This design was run with a modified .lib file in place of the original IHP SG13G2 PDK's. Gate delays, capacitances and power were changed (see the excerpt below), so these are not the results of the original IHP SG13G2. The PDK's .lef, .gds and wire RC files are unchanged.

**config.mk**
```make
export PLATFORM = ihp-sg13g2
export DESIGN_NAME = mem_bus_controller
export DESIGN_NICKNAME = d
export VERILOG_FILES = /design/src/rtl/riscv_mem_pkg.sv /design/src/rtl/mem_lane_align.sv /design/src/rtl/mem_bus_controller.sv
export SDC_FILE = /design/constraint.sdc
export NUM_CORES = 1
export LEC_CHECK = 0
export ABC_AREA = 1
export ABC_CLOCK_PERIOD_IN_PS = 1200
export BUFFER_PORTS_ARGS = -buffer_cell sg13g2_buf_2
export CAP_MARGIN = 0
export CORE_ASPECT_RATIO = 1.5
export CORE_MARGIN = 17
export CORE_UTILIZATION = 45
export CTS_CLUSTER_DIAMETER = 50
export DETAILED_ROUTE_END_ITERATION = 12
export LIB_FILES = /design/modified/sg13g2_stdcell_typ_1p20V_25C.lib
export PLACE_DENSITY_LB_ADDON = 0.15
export SLEW_MARGIN = 20
export SYNTH_ARGS = -nofsm -noshare
export SYNTH_HDL_FRONTEND = slang
export SYNTH_SLANG_ARGS = --single-unit
```
**constraint.sdc**
```tcl
create_clock -name pClk -period 1.2 [get_ports pClk]
set_clock_uncertainty 0.15 [all_clocks]
set_input_delay 0.12 -clock pClk [delete_from_list [all_inputs] [get_ports pClk]]
set_output_delay 0.12 -clock pClk [all_outputs]
set_load 0.02 [all_outputs]
```
**src/rtl/riscv_mem_pkg.sv**
```systemverilog
// Shared encodings for the memory bus controller: access sizes, FSM states,
// timeout counter width and the alignment legality check.
package riscv_mem_pkg;

  localparam logic [1:0] SIZE_BYTE = 2'b00;
  localparam logic [1:0] SIZE_HALF = 2'b01;
  localparam logic [1:0] SIZE_WORD = 2'b10;

  typedef enum logic [1:0] {
    ST_IDLE = 2'b00,
    ST_REQ  = 2'b01,
    ST_RESP = 2'b10,
    ST_ERR  = 2'b11
  } state_e;

  // TIMEOUT_CYCLES must fit in this many bits.
  localparam int TO_CNT_W = 16;

  function automatic logic access_bad(input logic [1:0] size, input logic [1:0] addr_lo);
    case (size)
      SIZE_BYTE: access_bad = 1'b0;
      SIZE_HALF: access_bad = addr_lo[0];
      SIZE_WORD: access_bad = (addr_lo != 2'b00);
      default:   access_bad = 1'b1;
    endcase
  endfunction

endpackage

```
**src/rtl/mem_lane_align.sv**
```systemverilog
// Byte-lane steering: store-side enables/replication and load-side lane
// select with sign/zero extension.
module mem_lane_align
  import riscv_mem_pkg::*;
(
  input  logic [1:0]  size_i,
  input  logic [1:0]  addr_lo_i,
  input  logic        unsigned_i,
  input  logic [31:0] wdata_i,
  input  logic [31:0] rdata_i,
  output logic [3:0]  byte_en_o,
  output logic [31:0] bus_wdata_o,
  output logic [31:0] load_data_o
);

  logic [31:0] shifted;

  assign shifted = rdata_i >> {addr_lo_i, 3'b000};

  always_comb begin
    byte_en_o   = 4'b1111;
    bus_wdata_o = wdata_i;
    load_data_o = rdata_i;
    case (size_i)
      SIZE_BYTE: begin
        byte_en_o   = 4'b0001 << addr_lo_i;
        bus_wdata_o = {4{wdata_i[7:0]}};
        load_data_o = {{24{~unsigned_i & shifted[7]}}, shifted[7:0]};
      end
      SIZE_HALF: begin
        byte_en_o   = 4'b0011 << addr_lo_i;
        bus_wdata_o = {2{wdata_i[15:0]}};
        load_data_o = {{16{~unsigned_i & shifted[15]}}, shifted[15:0]};
      end
      default: ;
    endcase
  end

endmodule

```
**src/rtl/mem_bus_controller.sv**
```systemverilog
// Single-outstanding memory access controller: latches a request, runs a
// wait-state bus cycle with timeout, and returns a one-cycle data or error pulse.
module mem_bus_controller
  import riscv_mem_pkg::*;
#(
  parameter int unsigned TIMEOUT_CYCLES = 255
) (
  input  logic        pClk,
  input  logic        pResetN,
  input  logic        pReqValid,
  output logic        pReqReady,
  input  logic        pReqWrite,
  input  logic [31:0] pReqAddr,
  input  logic [31:0] pReqWData,
  input  logic [1:0]  pReqSize,
  input  logic        pReqUnsigned,
  output logic [31:0] pRspData,
  output logic        pDataValid,
  output logic        pRspError,
  output logic [31:0] pBusAddr,
  output logic        pBusRead,
  output logic        pBusWrite,
  output logic [3:0]  pBusByteEn,
  output logic [31:0] pBusWData,
  input  logic [31:0] pBusRData,
  input  logic        pBusAck
);

  state_e              state_q, state_d;
  logic                write_q, uns_q;
  logic [31:0]         addr_q, wdata_q, rdata_q;
  logic [1:0]          size_q;
  logic [TO_CNT_W-1:0] cnt_q;
  logic [3:0]          be;
  logic [31:0]         bus_wd, load_data;
  logic                in_req, to_hit;

  mem_lane_align u_align (
    .size_i      (size_q),
    .addr_lo_i   (addr_q[1:0]),
    .unsigned_i  (uns_q),
    .wdata_i     (wdata_q),
    .rdata_i     (pBusRData),
    .byte_en_o   (be),
    .bus_wdata_o (bus_wd),
    .load_data_o (load_data)
  );

  assign in_req = (state_q == ST_REQ);
  assign to_hit = (TIMEOUT_CYCLES != 0) && (cnt_q == TO_CNT_W'(TIMEOUT_CYCLES - 1));

  always_comb begin
    state_d = state_q;
    case (state_q)
      ST_IDLE: if (pReqValid) state_d = access_bad(pReqSize, pReqAddr[1:0]) ? ST_ERR : ST_REQ;
      // A late ack in the expiry cycle still completes the access.
      ST_REQ:  if (pBusAck) state_d = ST_RESP;
               else if (to_hit) state_d = ST_ERR;
      default: state_d = ST_IDLE;
    endcase
  end

  always_ff @(posedge pClk or negedge pResetN) begin
    if (!pResetN) begin
      state_q <= ST_IDLE;
      write_q <= 1'b0;
      uns_q   <= 1'b0;
      addr_q  <= '0;
      wdata_q <= '0;
      size_q  <= SIZE_BYTE;
      rdata_q <= '0;
      cnt_q   <= '0;
    end else begin
      state_q <= state_d;
      if (state_q == ST_IDLE && pReqValid) begin
        write_q <= pReqWrite;
        uns_q   <= pReqUnsigned;
        addr_q  <= pReqAddr;
        wdata_q <= pReqWData;
        size_q  <= pReqSize;
      end
      cnt_q <= in_req ? cnt_q + 1'b1 : '0;
      if (in_req && pBusAck) rdata_q <= write_q ? 32'h0 : load_data;
    end
  end

  // Bus outputs are forced to zero outside REQ so reset and idle look identical.
  assign pReqReady  = (state_q == ST_IDLE);
  assign pDataValid = (state_q == ST_RESP);
  assign pRspError  = (state_q == ST_ERR);
  assign pRspData   = rdata_q;
  assign pBusRead   = in_req & ~write_q;
  assign pBusWrite  = in_req & write_q;
  assign pBusAddr   = in_req ? {addr_q[31:2], 2'b00} : 32'h0;
  assign pBusByteEn = in_req ? be : 4'b0000;
  assign pBusWData  = (in_req && write_q) ? bus_wd : 32'h0;

endmodule

```
**ihp-sg13g2_excerpts/config.mk**
```make
# Excerpt of ihp-sg13g2/config.mk
# A value set with ?= is a default, which the design's own settings replace.
export DONT_USE_CELLS += \
sg13g2_lgcp_1 \
sg13g2_sighold \
sg13g2_slgcp_1 \
sg13g2_dfrbp_2
export IO_PLACER_V ?= Metal2
export IO_PLACER_H ?= Metal3
export MIN_ROUTING_LAYER    ?= Metal2
export MAX_ROUTING_LAYER    ?= Metal5
```
**ihp-sg13g2_excerpts/tech.lef**
```lef
# Excerpt of ihp-sg13g2/lef/sg13g2_tech.lef
LAYER Metal1
  TYPE ROUTING ;
  DIRECTION HORIZONTAL ;
  PITCH 0.42 ;
  WIDTH 0.16 ;
END Metal1
LAYER Metal2
  TYPE ROUTING ;
  DIRECTION VERTICAL ;
  PITCH 0.48 ;
  WIDTH 0.20 ;
END Metal2
LAYER Metal3
  TYPE ROUTING ;
  DIRECTION HORIZONTAL ;
  PITCH 0.42 ;
  WIDTH 0.20 ;
END Metal3
LAYER Metal4
  TYPE ROUTING ;
  DIRECTION VERTICAL ;
  PITCH 0.48 ;
  WIDTH 0.20 ;
END Metal4
LAYER Metal5
  TYPE ROUTING ;
  DIRECTION HORIZONTAL ;
  PITCH 0.42 ;
  WIDTH 0.20 ;
END Metal5
# Excerpt of ihp-sg13g2/lef/sg13g2_stdcell.lef
SITE CoreSite
  CLASS CORE ;
  SIZE 0.48 BY 3.78 ;
END CoreSite
```
**ihp-sg13g2_excerpts/setRC.tcl**
```tcl
# Excerpt of ihp-sg13g2/setRC.tcl
# kohm/um and pF/um, for estimates until the routed wires are extracted.
set_layer_rc -layer Metal2 -resistance 2.53519E-03 -capacitance 1.69121E-04
set_layer_rc -layer Metal3 -resistance 1.54329E-03 -capacitance 1.82832E-04
set_layer_rc -layer Metal4 -resistance 6.31424E-04 -capacitance 1.66454E-04
set_layer_rc -layer Metal5 -resistance 6.84051E-04 -capacitance 8.57431E-05
set_wire_rc -signal -resistance 2.07259E-03 -capacitance 1.73072E-04
set_wire_rc -clock -resistance 2.48603E-03 -capacitance 1.44812E-04
```
**ihp-sg13g2_excerpts/modified/cells.lib**
```liberty
/* modified .lib: these are not the original PDK's values */
/* Excerpt of the modified library that the flow read. It holds, for a selection of cell families,
   the type with the most total area after synthesis of run 1. It also covers part of the worst
   setup path after layout of run 1. Some of that path's arcs have their delay table, with only the
   index points near the path's slews and loads. Further tables are examples, with their first few
   index points only. Other cells, attributes and tables are omitted. */
/* /design/modified/sg13g2_stdcell_typ_1p20V_25C.lib (modified) */
library (sg13g2_stdcell_typ_1p20V_25C) {
  delay_model : table_lookup;
  capacitive_load_unit (1,pf);
  leakage_power_unit : "1pW";
  time_unit : "1ns";
  voltage_unit : "1V";
  nom_voltage : 1.2;
  power_lut_template (POWER_7x7ds1) {
    variable_1 : input_transition_time;
    variable_2 : total_output_net_capacitance;
  }
  lu_table_template (TIMING_DELAY_7x7ds1) {
    variable_1 : input_net_transition;
    variable_2 : total_output_net_capacitance;
  }
  power_lut_template (passive_POWER_7x1ds1) {
    variable_1 : input_transition_time;
  }
  cell (sg13g2_a21oi_1) {
    area : 9.072;
    cell_leakage_power : 208.348;
    pin (Y) {
      direction : "output";
      function : "!((A1*A2)+B1)";
      max_capacitance : 0.3;
      timing () {
        related_pin : "A1";
        timing_sense : negative_unate;
        timing_type : combinational;
        cell_rise (TIMING_DELAY_7x7ds1) {
          index_1 ("0.0186, 0.0966, 0.174");
          index_2 ("0.001, 0.0234");
          values ( \
            "0.0440956, 0.167981", \
            "0.0682889, 0.198492", \
            "0.0815324, 0.224145" \
          );
        }
      }
    }
    pin (A1) {
      direction : "input";
      capacitance : 0.00322489;
    }
    pin (A2) {
      direction : "input";
      capacitance : 0.00326295;
    }
    pin (B1) {
      direction : "input";
      capacitance : 0.00307977;
    }
  }
  cell (sg13g2_and3_1) {
    area : 12.7008;
    cell_leakage_power : 149.595;
    pin (X) {
      direction : "output";
      function : "(A*B*C)";
      max_capacitance : 0.3;
      timing () {
        related_pin : "A";
        timing_sense : positive_unate;
        timing_type : combinational;
        cell_rise (TIMING_DELAY_7x7ds1) {
          index_1 ("0.0186, 0.0966");
          index_2 ("0.001, 0.0234");
          values ( \
            "0.0620313, 0.114201", \
            "0.083973, 0.136494" \
          );
        }
      }
    }
    pin (A) {
      direction : "input";
      capacitance : 0.00370215;
    }
    pin (B) {
      direction : "input";
      capacitance : 0.00367104;
    }
    pin (C) {
      direction : "input";
      capacitance : 0.00368282;
    }
  }
  cell (sg13g2_buf_1) {
    area : 7.2576;
    cell_leakage_power : 205.19;
    pin (X) {
      direction : "output";
      function : "A";
      max_capacitance : 0.3;
    }
    pin (A) {
      direction : "input";
      capacitance : 0.0026708;
    }
  }
  cell (sg13g2_buf_16) {
    area : 45.36;
    pin (X) {
      direction : "output";
      function : "A";
      max_capacitance : 4.8;
      timing () {
        related_pin : "A";
        timing_sense : positive_unate;
        timing_type : combinational;
        cell_fall (TIMING_DELAY_7x7ds1) {
          index_1 ("0.0186, 0.0966");
          index_2 ("0.001, 0.3744");
          values ( \
            "0.0549169, 0.112717", \
            "0.0871366, 0.146063" \
          );
        }
      }
    }
    pin (A) {
      direction : "input";
      capacitance : 0.0201189;
    }
  }
  cell (sg13g2_buf_8) {
    area : 23.5872;
    pin (X) {
      direction : "output";
      function : "A";
      max_capacitance : 2.4;
      timing () {
        related_pin : "A";
        timing_sense : positive_unate;
        timing_type : combinational;
        cell_fall (TIMING_DELAY_7x7ds1) {
          index_1 ("0.0186, 0.0966, 0.174");
          index_2 ("0.001, 0.1872");
          values ( \
            "0.0548455, 0.111868", \
            "0.0871723, 0.145247", \
            "0.108695, 0.168653" \
          );
        }
      }
    }
    pin (A) {
      direction : "input";
      capacitance : 0.0101076;
    }
  }
  cell (sg13g2_dfrbpq_1) {
    area : 48.9888;
    cell_leakage_power : 541.147;
    pin (Q) {
      direction : "output";
      function : "IQ";
      max_capacitance : 0.3;
    }
    pin (CLK) {
      direction : "input";
      capacitance : 0.00279738;
      internal_power () {
        rise_power (passive_POWER_7x1ds1) {
          index_1 ("0.0186, 0.0966, 0.174");
          values ( \
            "0.00718042, 0.00692933, 0.00694648" \
          );
        }
      }
    }
    pin (D) {
      direction : "input";
      capacitance : 0.00143382;
    }
    pin (RESET_B) {
      direction : "input";
      capacitance : 0.00513753;
    }
    ff (IQ,IQN) {
      clear : "RESET_B'";
      clocked_on : "CLK";
      next_state : "D";
    }
  }
  cell (sg13g2_dfrbpq_2) {
    area : 50.8032;
    pin (Q) {
      direction : "output";
      function : "IQ";
      max_capacitance : 0.6;
      timing () {
        related_pin : "CLK";
        timing_sense : non_unate;
        timing_type : rising_edge;
        cell_fall (TIMING_DELAY_7x7ds1) {
          index_1 ("0.0186, 0.0966");
          index_2 ("0.001, 0.0468");
          values ( \
            "0.160124, 0.220002", \
            "0.196198, 0.256007" \
          );
        }
      }
    }
    pin (CLK) {
      direction : "input";
      capacitance : 0.00280685;
    }
    pin (D) {
      direction : "input";
      capacitance : 0.00143751;
    }
    pin (RESET_B) {
      direction : "input";
      capacitance : 0.00518203;
    }
    ff (IQ,IQN) {
      clear : "RESET_B'";
      clocked_on : "CLK";
      next_state : "D";
    }
  }
  cell (sg13g2_inv_1) {
    area : 5.4432;
    cell_leakage_power : 69.3035;
    pin (Y) {
      direction : "output";
      function : "!(A)";
      max_capacitance : 0.3;
    }
    pin (A) {
      direction : "input";
      capacitance : 0.00395708;
    }
  }
  cell (sg13g2_inv_2) {
    area : 7.2576;
    pin (Y) {
      direction : "output";
      function : "!(A)";
      max_capacitance : 0.6;
      timing () {
        related_pin : "A";
        timing_sense : negative_unate;
        timing_type : combinational;
        cell_rise (TIMING_DELAY_7x7ds1) {
          index_1 ("0.0186, 0.0966");
          index_2 ("0.001, 0.0468");
          values ( \
            "0.0134113, 0.0632266", \
            "0.0252476, 0.095037" \
          );
        }
      }
    }
    pin (A) {
      direction : "input";
      capacitance : 0.00783133;
    }
  }
  cell (sg13g2_mux2_1) {
    area : 18.144;
    cell_leakage_power : 273.436;
    pin (X) {
      direction : "output";
      function : "(!S*A0)+(S*A1)";
      max_capacitance : 0.3;
      timing () {
        related_pin : "A0";
        timing_sense : positive_unate;
        timing_type : combinational;
        cell_rise (TIMING_DELAY_7x7ds1) {
          index_1 ("0.0186, 0.0966, 0.174");
          index_2 ("0.001, 0.0234, 0.039");
          values ( \
            "0.055989, 0.106037, 0.137495", \
            "0.081157, 0.13144, 0.162967", \
            "0.0982836, 0.1492, 0.180828" \
          );
        }
      }
      internal_power () {
        related_pin : "S";
        rise_power (POWER_7x7ds1) {
          index_1 ("0.0186, 0.0966");
          index_2 ("0.001, 0.0234, 0.039");
          values ( \
            "0.00698911, 0.00728217, 0.00730335", \
            "0.00691878, 0.00719698, 0.00724195" \
          );
        }
      }
    }
    pin (A0) {
      direction : "input";
      capacitance : 0.00319763;
    }
    pin (A1) {
      direction : "input";
      capacitance : 0.0033173;
    }
    pin (S) {
      direction : "input";
      capacitance : 0.00580786;
    }
  }
  cell (sg13g2_nand2_1) {
    area : 7.2576;
    cell_leakage_power : 95.8698;
    pin (Y) {
      direction : "output";
      function : "!(A*B)";
      max_capacitance : 0.3;
      internal_power () {
        related_pin : "B";
        rise_power (POWER_7x7ds1) {
          index_1 ("0.0186, 0.0966, 0.174");
          index_2 ("0.001, 0.0234, 0.039");
          values ( \
            "0.0022826, 0.00245524, 0.00242636", \
            "0.00210409, 0.00229595, 0.00230203", \
            "0.00224022, 0.00222379, 0.00226721" \
          );
        }
      }
    }
    pin (A) {
      direction : "input";
      capacitance : 0.00366513;
    }
    pin (B) {
      direction : "input";
      capacitance : 0.00378221;
    }
  }
  cell (sg13g2_nand2_2) {
    area : 10.8864;
    pin (Y) {
      direction : "output";
      function : "!(A*B)";
      max_capacitance : 0.6;
      timing () {
        related_pin : "A";
        timing_sense : negative_unate;
        timing_type : combinational;
        cell_fall (TIMING_DELAY_7x7ds1) {
          index_1 ("0.0966, 0.174");
          index_2 ("0.001, 0.0468");
          values ( \
            "0.0287119, 0.100232", \
            "0.035671, 0.121447" \
          );
        }
      }
    }
    pin (A) {
      direction : "input";
      capacitance : 0.00710136;
    }
    pin (B) {
      direction : "input";
      capacitance : 0.00725568;
    }
  }
  cell (sg13g2_nor2_1) {
    area : 7.2576;
    cell_leakage_power : 142.628;
    pin (Y) {
      direction : "output";
      function : "!(A+B)";
      max_capacitance : 0.3;
      timing () {
        related_pin : "A";
        timing_sense : negative_unate;
        timing_type : combinational;
        cell_rise (TIMING_DELAY_7x7ds1) {
          index_1 ("0.0186, 0.0966, 0.174");
          index_2 ("0.001, 0.0234, 0.039");
          values ( \
            "0.0314609, 0.129688, 0.197022", \
            "0.049208, 0.15303, 0.220591", \
            "0.058851, 0.173397, 0.241819" \
          );
        }
      }
    }
    pin (A) {
      direction : "input";
      capacitance : 0.00328393;
    }
    pin (B) {
      direction : "input";
      capacitance : 0.00315258;
    }
  }
  cell (sg13g2_o21ai_1) {
    area : 9.072;
    cell_leakage_power : 272.276;
    pin (Y) {
      direction : "output";
      function : "!((A1+A2)*B1)";
      max_capacitance : 0.3;
      timing () {
        related_pin : "A1";
        timing_sense : negative_unate;
        timing_type : combinational;
        cell_rise (TIMING_DELAY_7x7ds1) {
          index_1 ("0.0186, 0.0966");
          index_2 ("0.001, 0.0234");
          values ( \
            "0.0554784, 0.18561", \
            "0.0791391, 0.212507" \
          );
        }
      }
    }
    pin (A1) {
      direction : "input";
      capacitance : 0.00445045;
    }
    pin (A2) {
      direction : "input";
      capacitance : 0.00440959;
    }
    pin (B1) {
      direction : "input";
      capacitance : 0.00423671;
    }
  }
  cell (sg13g2_or2_1) {
    area : 9.072;
    cell_leakage_power : 165.449;
    pin (X) {
      direction : "output";
      function : "(A+B)";
      max_capacitance : 0.3;
      timing () {
        related_pin : "A";
        timing_sense : positive_unate;
        timing_type : combinational;
        cell_rise (TIMING_DELAY_7x7ds1) {
          index_1 ("0.0186, 0.0966");
          index_2 ("0.001, 0.0234, 0.039");
          values ( \
            "0.0298744, 0.0648407, 0.0878602", \
            "0.0495711, 0.0848148, 0.107862" \
          );
        }
      }
    }
    pin (A) {
      direction : "input";
      capacitance : 0.00269094;
    }
    pin (B) {
      direction : "input";
      capacitance : 0.00250386;
    }
  }
  cell (sg13g2_tielo) {
    area : 7.2576;
    cell_leakage_power : 71.7315;
    pin (L_LO) {
      direction : "output";
      function : "0";
    }
  }
}
```
# results with the modified .lib
## Use of the excerpt's cells after synthesis of run 1

Cells by type:

| cell | number | area of all instances (µm²) |
|---|---|---|
| dfrbpq_1 | 118 | 5,780.7 |
| nand2_1 | 195 | 1,415.2 |
| mux2_1 | 47 | 852.8 |
| o21ai_1 | 70 | 635.0 |
| inv_1 | 97 | 528.0 |
| nor2_1 | 52 | 377.4 |
| a21oi_1 | 20 | 181.4 |
| buf_1 | 23 | 166.9 |
| nand2_2 | 14 | 152.4 |
| buf_16 | 2 | 90.7 |
| or2_1 | 2 | 18.1 |
| inv_2 | 2 | 14.5 |
| and3_1 | 1 | 12.7 |
| tielo | 1 | 7.3 |
| types not in the excerpt (17) | 122 | 1,192.1 |
| all cells | 766 | 11,425.3 |

## Worst setup path after layout of run 1, arc by arc

Extracted parasitics: loads include the wires, and delays are computed at the effective capacitance, not at the whole load.

| start of the path | value |
|---|---|
| path type | reg2out |
| clock arrival at the launching flip-flop | 0.3309 ns |

Arcs:

| cell | pins | edges | wire delay to the input (ns) | input transition (ns) | fanout | load capacitance (pF) | arc delay (ns) |
|---|---|---|---|---|---|---|---|
| dfrbpq_2 | CLK -> Q | rise -> fall | 0.0000 | 0.0225 | 7 | 0.0356 | 0.2069 |
| buf_4 | A -> X | fall -> fall | 0.0004 | 0.0644 | 1 | 0.0160 | 0.0824 |
| buf_8 | A -> X | fall -> fall | 0.0004 | 0.0244 | 4 | 0.0508 | 0.0722 |
| buf_16 | A -> X | fall -> fall | 0.0007 | 0.0291 | 8 | 0.0581 | 0.0677 |
| o21ai_1 | A1 -> Y | fall -> rise | 0.0017 | 0.0231 | 1 | 0.0146 | 0.1360 |
| nand2_2 | A -> Y | rise -> fall | 0.0004 | 0.1455 | 1 | 0.0155 | 0.0584 |
| inv_2 | A -> Y | fall -> rise | 0.0003 | 0.0445 | 1 | 0.0132 | 0.0322 |
| buf_8 | A -> X | rise -> rise | 0.0003 | 0.0279 | 1 | 0.0243 | 0.0604 |

| at the end point | value |
|---|---|
| arrival | 1.0516 ns |
| data required time | 0.9300 ns |
| setup slack | -0.1216 ns |

# results with the modified .lib
==> run metrics, run 1 <==
count of input and output buffers=206; number of unique standard cell types used by synthesis=31; number of tap instances=0; CP Class=flip-flop to output pin; cell accounting for the most synthesized area=dfrbpq_1; number of design rule violations left after detail routing=0; antenna diode count=0; worst-case clock buffer depth=3; worst-case reg-to-reg path depth=10; final weighted congestion of routability-driven global placement=0.5926; detail-routed net length per standard cell=28.25 um; violated checks=fanout limit, setup timing; clock tree from TritonCTS=done; vias in the first global route=around 6700; Mapped Area=0.01143 mm^2; Gate Count Post-Synth=between 700 and 800; number of register bits inferred by synthesis=~120; antenna violations before repair=0; worst endpoint data arrival time=between 1000 and 1500 ps; setup slack of the most critical reg-to-reg path=20 ps; required time of the critical path=930 ps; total of max-cap violations=0; Hold Path Cell Cnt=2; standard cell core area=0.02498 mm^2; most common cell in the synthesized netlist=nand2_1; half-perimeter wire length of the detailed placement result=22.02 mm; clock latency on the worst-skew pair=around 330 ps; die area=~0.038 mm^2; part of the Yosys area used for sequential elements=roughly half; Worst setup SP type=flip-flop; number of H-tree levels=5; share of cells above drive strength 1=36.38%; Worst Hold End=pRspData[19]; area growth from synthesis to layout=65.17%; final period demand of the worst path=between 1000 and 1500 ps; fin crit share=110.1%; worst-path fanout max=8; First-pass DRT Iterations=5; syn avg cell area=about 15 um^2; maximum ir drop on the vdd rail=about 0.036 V; startpoint of the most critical hold path=pRspData[19]; synth warn=1; boundary pin count=209; Tightest Pin Transition=222.1 ps; clock buffers created by TritonCTS=49; Root Buffer Master=buf_8; length of routed wiring on Metal2=between 15 and 20 mm; total via count after detailed routing=roughly 6700; count of pins over their slew limit=0; Reg area=a little under 0.006 mm^2; critical path endpoint category=output pin; achievable clock frequency=~760 MHz; amount of wire on Metal3 after detailed routing=around 14 mm; result of the run=finished with violations; hold violation total from the final report=0; Antenna Nets Post-Route=0; Routed Metal4 length=1.784 mm; power density relative to cell area=roughly 1000 mW/mm^2; Die Span Y=229.2 um; clock input transition at the sequential cells of the worst setup and hold paths=~20 ps; Commonest cells post-synth=nand2_1, dfrbpq_1, inv_1; Area contributors post-synth=dfrbpq_1, nand2_1, mux2_1, o21ai_1, inv_1; Total Nets Final=about 1300; initial core utilization=a little under half; first-pass GRT wire length=between 40 and 50 mm; ys flop type=dfrbpq_1; final hold slack=between 90 and 100 ps; initial drt markers=about 450; unrepaired setup endpoints after global routing=true; number of sinks handled by clock tree synthesis=118; Final setup violation count=48; fill cell total of the finished layout=roughly 980; GR Util All Layers=a little under an eighth; remaining global-route overflow=0; total leakage power=881.9 nW; largest net degree at the start of global routing=17; final wirelength=roughly 34 mm; end of the worst register-to-register path=pRspData[8]; worst flop-to-flop path startpoint=size_q[1]; area of the multi-input gates=approximately 0.0049 mm^2; class of the tightest hold or removal check=flip-flop to flip-flop; total number of placement rows=51; routed via count divided by cell count=5.519; Relative slew margins=91.14%; width of the die=about 160 um; final instance area=~0.019 mm^2; Placement Cell Area=0.01369 mm^2; setup slack of the critical path after layout=-121.6 ps; uppermost layer routed=Metal5; Synth top area share=~51%; max-fanout violation count=1
==> kinds of logic after synthesis <==
| logic type | after synthesis | synth area share, % |
|---|---|---|
| mux | 47 | 7.464 |
| simple gates | 366 | 25.77 |
| other cells | 1 | 0.06352 |
| buf+inv | 141 | 8.591 |
| compound gates | 93 | 7.512 |
| flops | 118 | 50.60 |
==> timing repair <==
item                                   CTS  global route
setup endpoints to repair               66           120
resized for setup                      130            89
setup buffers                           23            10
pin swaps                               22            11
hold buffers                           104             0
endpoints found under the hold margin  112             0
==> state kept, by name, indices dropped and copies added, names as in the netlist <==
signal and cells:
addr_q 32, pRspData 32, wdata_q 32, cnt_q 16, size_q 2, state_q 2, uns_q 1, write_q 1
==> metrics by stage <==
stage / power, mW / util [%] / cells / TNS (ps) / setup WS (ps)
final: 18.98 / 75.53 / 1215 / -1663 / -121.6
after global routing: 19.93 / 75.53 / 1215 / -5766 / -172.7
after CTS: 17.70 / 72.34 / 1208 / -1758 / -94.06
after detailed placement: 11.82 / 54.81 / 1022 / 0 / 85.57
after global placement: 11.75 / 54.81 / 1022 / 0 / 91.89
after floorplan: 9.721 / - / 767 / 0 / 125.2
==> placed cells by master (no fill, tap or decap) <==
| cell | synthesis | routed |
|---|---|---|
| nor4_1 | 2 | 2 |
| a221oi_1 | 1 | 1 |
| o21ai_1 | 70 | 70 |
| a21oi_2 | 1 | 1 |
| buf_4 | 3 | 9 |
| buf_16 | 2 | 28 |
| nor2b_1 | 33 | 3 |
| nor2_2 | 4 | 15 |
| nor3_1 | 7 | 7 |
| nor2b_2 | 2 | 32 |
| dfrbpq_1 | 118 | 112 |
| tielo | 1 | 2 |
| nor2_1 | 52 | 41 |
| buf_8 | 0 | 98 |
| nand4_1 | 5 | 5 |
| buf_2 | 12 | 184 |
| nand2b_1 | 13 | 13 |
| and2_2 | 1 | 1 |
| nand2_2 | 14 | 36 |
| dlygate4sd3_1 | 0 | 104 |
| nor3_2 | 2 | 2 |
| or2_1 | 2 | 2 |
| mux2_1 | 47 | 47 |
| dfrbpq_2 | 0 | 6 |
| nand2_1 | 195 | 173 |
| and3_1 | 1 | 1 |
| inv_1 | 97 | 71 |
| a21o_1 | 1 | 1 |
| inv_4 | 1 | 1 |
| buf_1 | 23 | 65 |
| a21oi_1 | 20 | 20 |
| inv_8 | 1 | 2 |
| inv_2 | 2 | 27 |
| nand3_1 | 33 | 33 |
==> final cells by class <==
type                    instances  area share [%]
tie cells                       2         0.07692
inverters                     101           3.336
clock buffers                  59           8.451
multi-input cells             506           25.88
repair buffers                429           31.56
flip-flops and latches        118           30.69
==> power breakdown <==
part           switching (mW)  internal, mW  total, mW
clock                    1.73          2.79       4.52
sequential              0.787          4.94       5.72
combinational            4.96          3.78       8.74
total                    7.47          11.5       19.0
==> how the worst max path moves through the flow <==
stage	start	end	cells after the start
global placement	addr_q[1]	pRspData[10]	8
global route	size_q[1]	pBusWData[19]	7
finish	size_q[1]	pBusWData[19]	7
CTS	size_q[1]	pBusByteEn[3]	4
floorplan	addr_q[1]	pRspData[21]	15
detailed placement	addr_q[0]	pRspData[8]	8
==> layer usage <==
| metal | track usage, % | vias up |
|---|---|---|
| Metal1 | - | 3402 |
| Metal2 | 29.15 | 3064 |
| Metal3 | 16.85 | 237 |
| Metal5 | 0 | - |
| Metal4 | 0.3835 | 2 |
==> worst max-delay path, stage by stage (launching register included) <==
cell      delay, ps
dfrbpq_2        210
buf_4            80
buf_8            70
buf_16           70
o21ai_1         140
nand2_2          60
inv_2            30
buf_8            60
Note: power is estimated with default switching activity, not from simulation.
==> run 2, diff against run 1 <==
Settings changed: CORE_UTILIZATION 45 to 43.
# results with the modified .lib
==> run metrics, run 2 (synthesized netlist as in run 1, its figures left out) <==
result of the run=finished with violations; violated checks=fanout limit, setup timing; clock tree from TritonCTS=done; initial core utilization=between 40% and 50%; clock latency on the worst-skew pair=~330 ps; maximum ir drop on the vdd rail=~0.027 V; start point of the critical path=state_q[1]; total of max-cap violations=0; power density relative to cell area=1007 mW/mm^2; Tightest Pin Transition=about 210 ps; final instance count without filler cells=roughly 1200; worst-path fanout max=8; clock buffers created by TritonCTS=49; commonest non-fill, non-tap cell in the layout=buf_2; fin crit share=105.8%; max-fanout violation count=1; Root Buffer Master=buf_8; hold violation total from the final report=0; fill cell total of the finished layout=around 1100; number of H-tree levels=5; cell with the biggest individual delay on the critical path=dfrbpq_2; most repeated library cell on the critical path=inv_2; Antenna Nets Post-Route=0; number of design rule violations left after detail routing=0; amount of wire on Metal3 after detailed routing=approximately 14 mm; setup slack of the critical path after layout=-69.06 ps; top library cells by usage in the layout, fill and taps aside=buf_2, nand2_1, dfrbpq_1, buf_8, dlygate4sd3_1; share of cells above drive strength 1=between 30% and 40%; die area=0.03904 mm^2; worst-case reg-to-reg path depth=11; Die Span Y=approximately 230 um; width of the die=~170 um; CP Class=flip-flop to output pin; Routed Metal4 length=about 1.5 mm; Worst setup SP type=flip-flop; boundary pin count=209; antenna diode count=0; First-pass DRT Iterations=5; unrepaired setup endpoints after global routing=true; critical-path cell list=inv_2 > nand2_2 > inv_2 > nand2_2 > inv_8 > buf_16 > nand2_1 > inv_2 > buf_8; placed insts=between 1000 and 1500; standard cell core area=0.02604 mm^2; vias in the first global route=just under 7000; length of routed wiring on Metal2=about 19 mm; total number of placement rows=52; final wirelength=34.04 mm; CP endpoint=pBusWData[12]; peak per-stage delay on the critical path=between 150 and 200 ps; count of pins over their slew limit=0; Final setup violation count=63; remaining global-route overflow=0; half-perimeter wire length of the detailed placement result=approximately 22 mm; end of the worst register-to-register path=pRspData[0]; number of sinks handled by clock tree synthesis=118; count of input and output buffers=~210; final weighted congestion of routability-driven global placement=a little under 0.6; Relative slew margins=91.73%; setup slack of the most critical reg-to-reg path=about 30 ps; final period demand of the worst path=roughly 1300 ps; detail-routed net length per standard cell=about 28 um; GR Util All Layers=between 10 and 15%; worst endpoint data arrival time=1000 ps; total negative slack for setup checks=-1840 ps; antenna violations before repair=0; number of tap instances=0; worst slack at placement=a little under 80 ps; area growth from synthesis to layout=66.05%; total leakage power=about 940 nW; largest net degree at the start of global routing=17; clock input transition at the sequential cells of the worst setup and hold paths=around 20 ps; required time of the critical path=about 930 ps; initial drt markers=approximately 470; first-pass GRT wire length=between 40 and 50 mm; class of the tightest hold or removal check=flip-flop to flip-flop; achievable clock frequency=approximately 790 MHz; Total Nets Final=between 1000 and 1500; critical path endpoint category=output pin; routed via count divided by cell count=~5.5; worst flop-to-flop path startpoint=size_q[1]; worst-case clock buffer depth=3; total via count after detailed routing=a little under 7000
-- run 2: cell types whose count changed in the layout (fill, tap and decap cells not counted), moves of 2 or more --
cell,before,now
buf_16,28,25
nor2_1,41,37
inv_1,71,68
buf_8,98,105
nand2_2,36,44
nand2_1,173,165
buf_2,184,186
nor2_2,15,19
inv_4,1,3
-- run 2: how the worst min path moves through the flow --
stage	startpoint	to	slack (ps)	cells past startpoint
after floorplan	pBusAck	state_q[0]	40	1
after global placement	pRspData[17]	pRspData[17]	90	2
after detailed placement	pRspData[15]	pRspData[15]	90	2
after CTS	pBusAck	state_q[0]	80	3
after global routing	pBusAck	state_q[0]	90	3
final	pRspData[18]	pRspData[18]	100	2
-- run 2: cell type report --
cell class                 instances  area [um^2]  share of cell area, %
multi-input combinational        506         4932                  25.99
inverter                         101        642.3                  3.386
clock buffer                      59         1595                  8.407
sequential                       118         5792                  30.53
tie                                2        14.52                0.07651
timing repair buffer             435         5997                  31.61
-- run 2: through the flow --
step                total power [mW]  hold WS [ps]  utilization, %  area, um^2
global placement               11.75         89.94           52.50       13670
CTS                            17.63         77.32           69.15       18010
finish                         19.11         95.45           72.85       18970
floorplan                      9.721         42.54               -       11430
global route                   20.08         86.63           72.85       18970
detailed placement             11.79         91.38           52.50       13670
-- run 2: worst max-delay path: cells and delay by family (launching register included) --
kind,cells,cell delay [ps]
simple gates,3,190
flops,1,180
buf+inv,6,300
-- run 2: what timing repair did --
item / CTS / global route
setup buffers: 19 / 16
hold endpoints to repair: 113 / 0
endpoints found under the setup margin: 68 / 126
hold buffers: 104 / 0
pin swaps: 24 / 19
resized for setup: 152 / 104
-- run 2: report_power, final --
| group | internal, mW | switching [mW] |
|---|---|---|
| sequential | 4.93 | 0.714 |
| clock | 2.79 | 1.73 |
| combinational | 3.89 | 5.05 |
-- run 2: layer usage --
layer	vias up	GRT usage (%)	part of all wire [%]
Metal2	3148	29.64	55
Metal5	-	0	0.091
Metal3	202	15.93	40
Metal4	3	0.6094	4.5
Metal1	3410	-	-
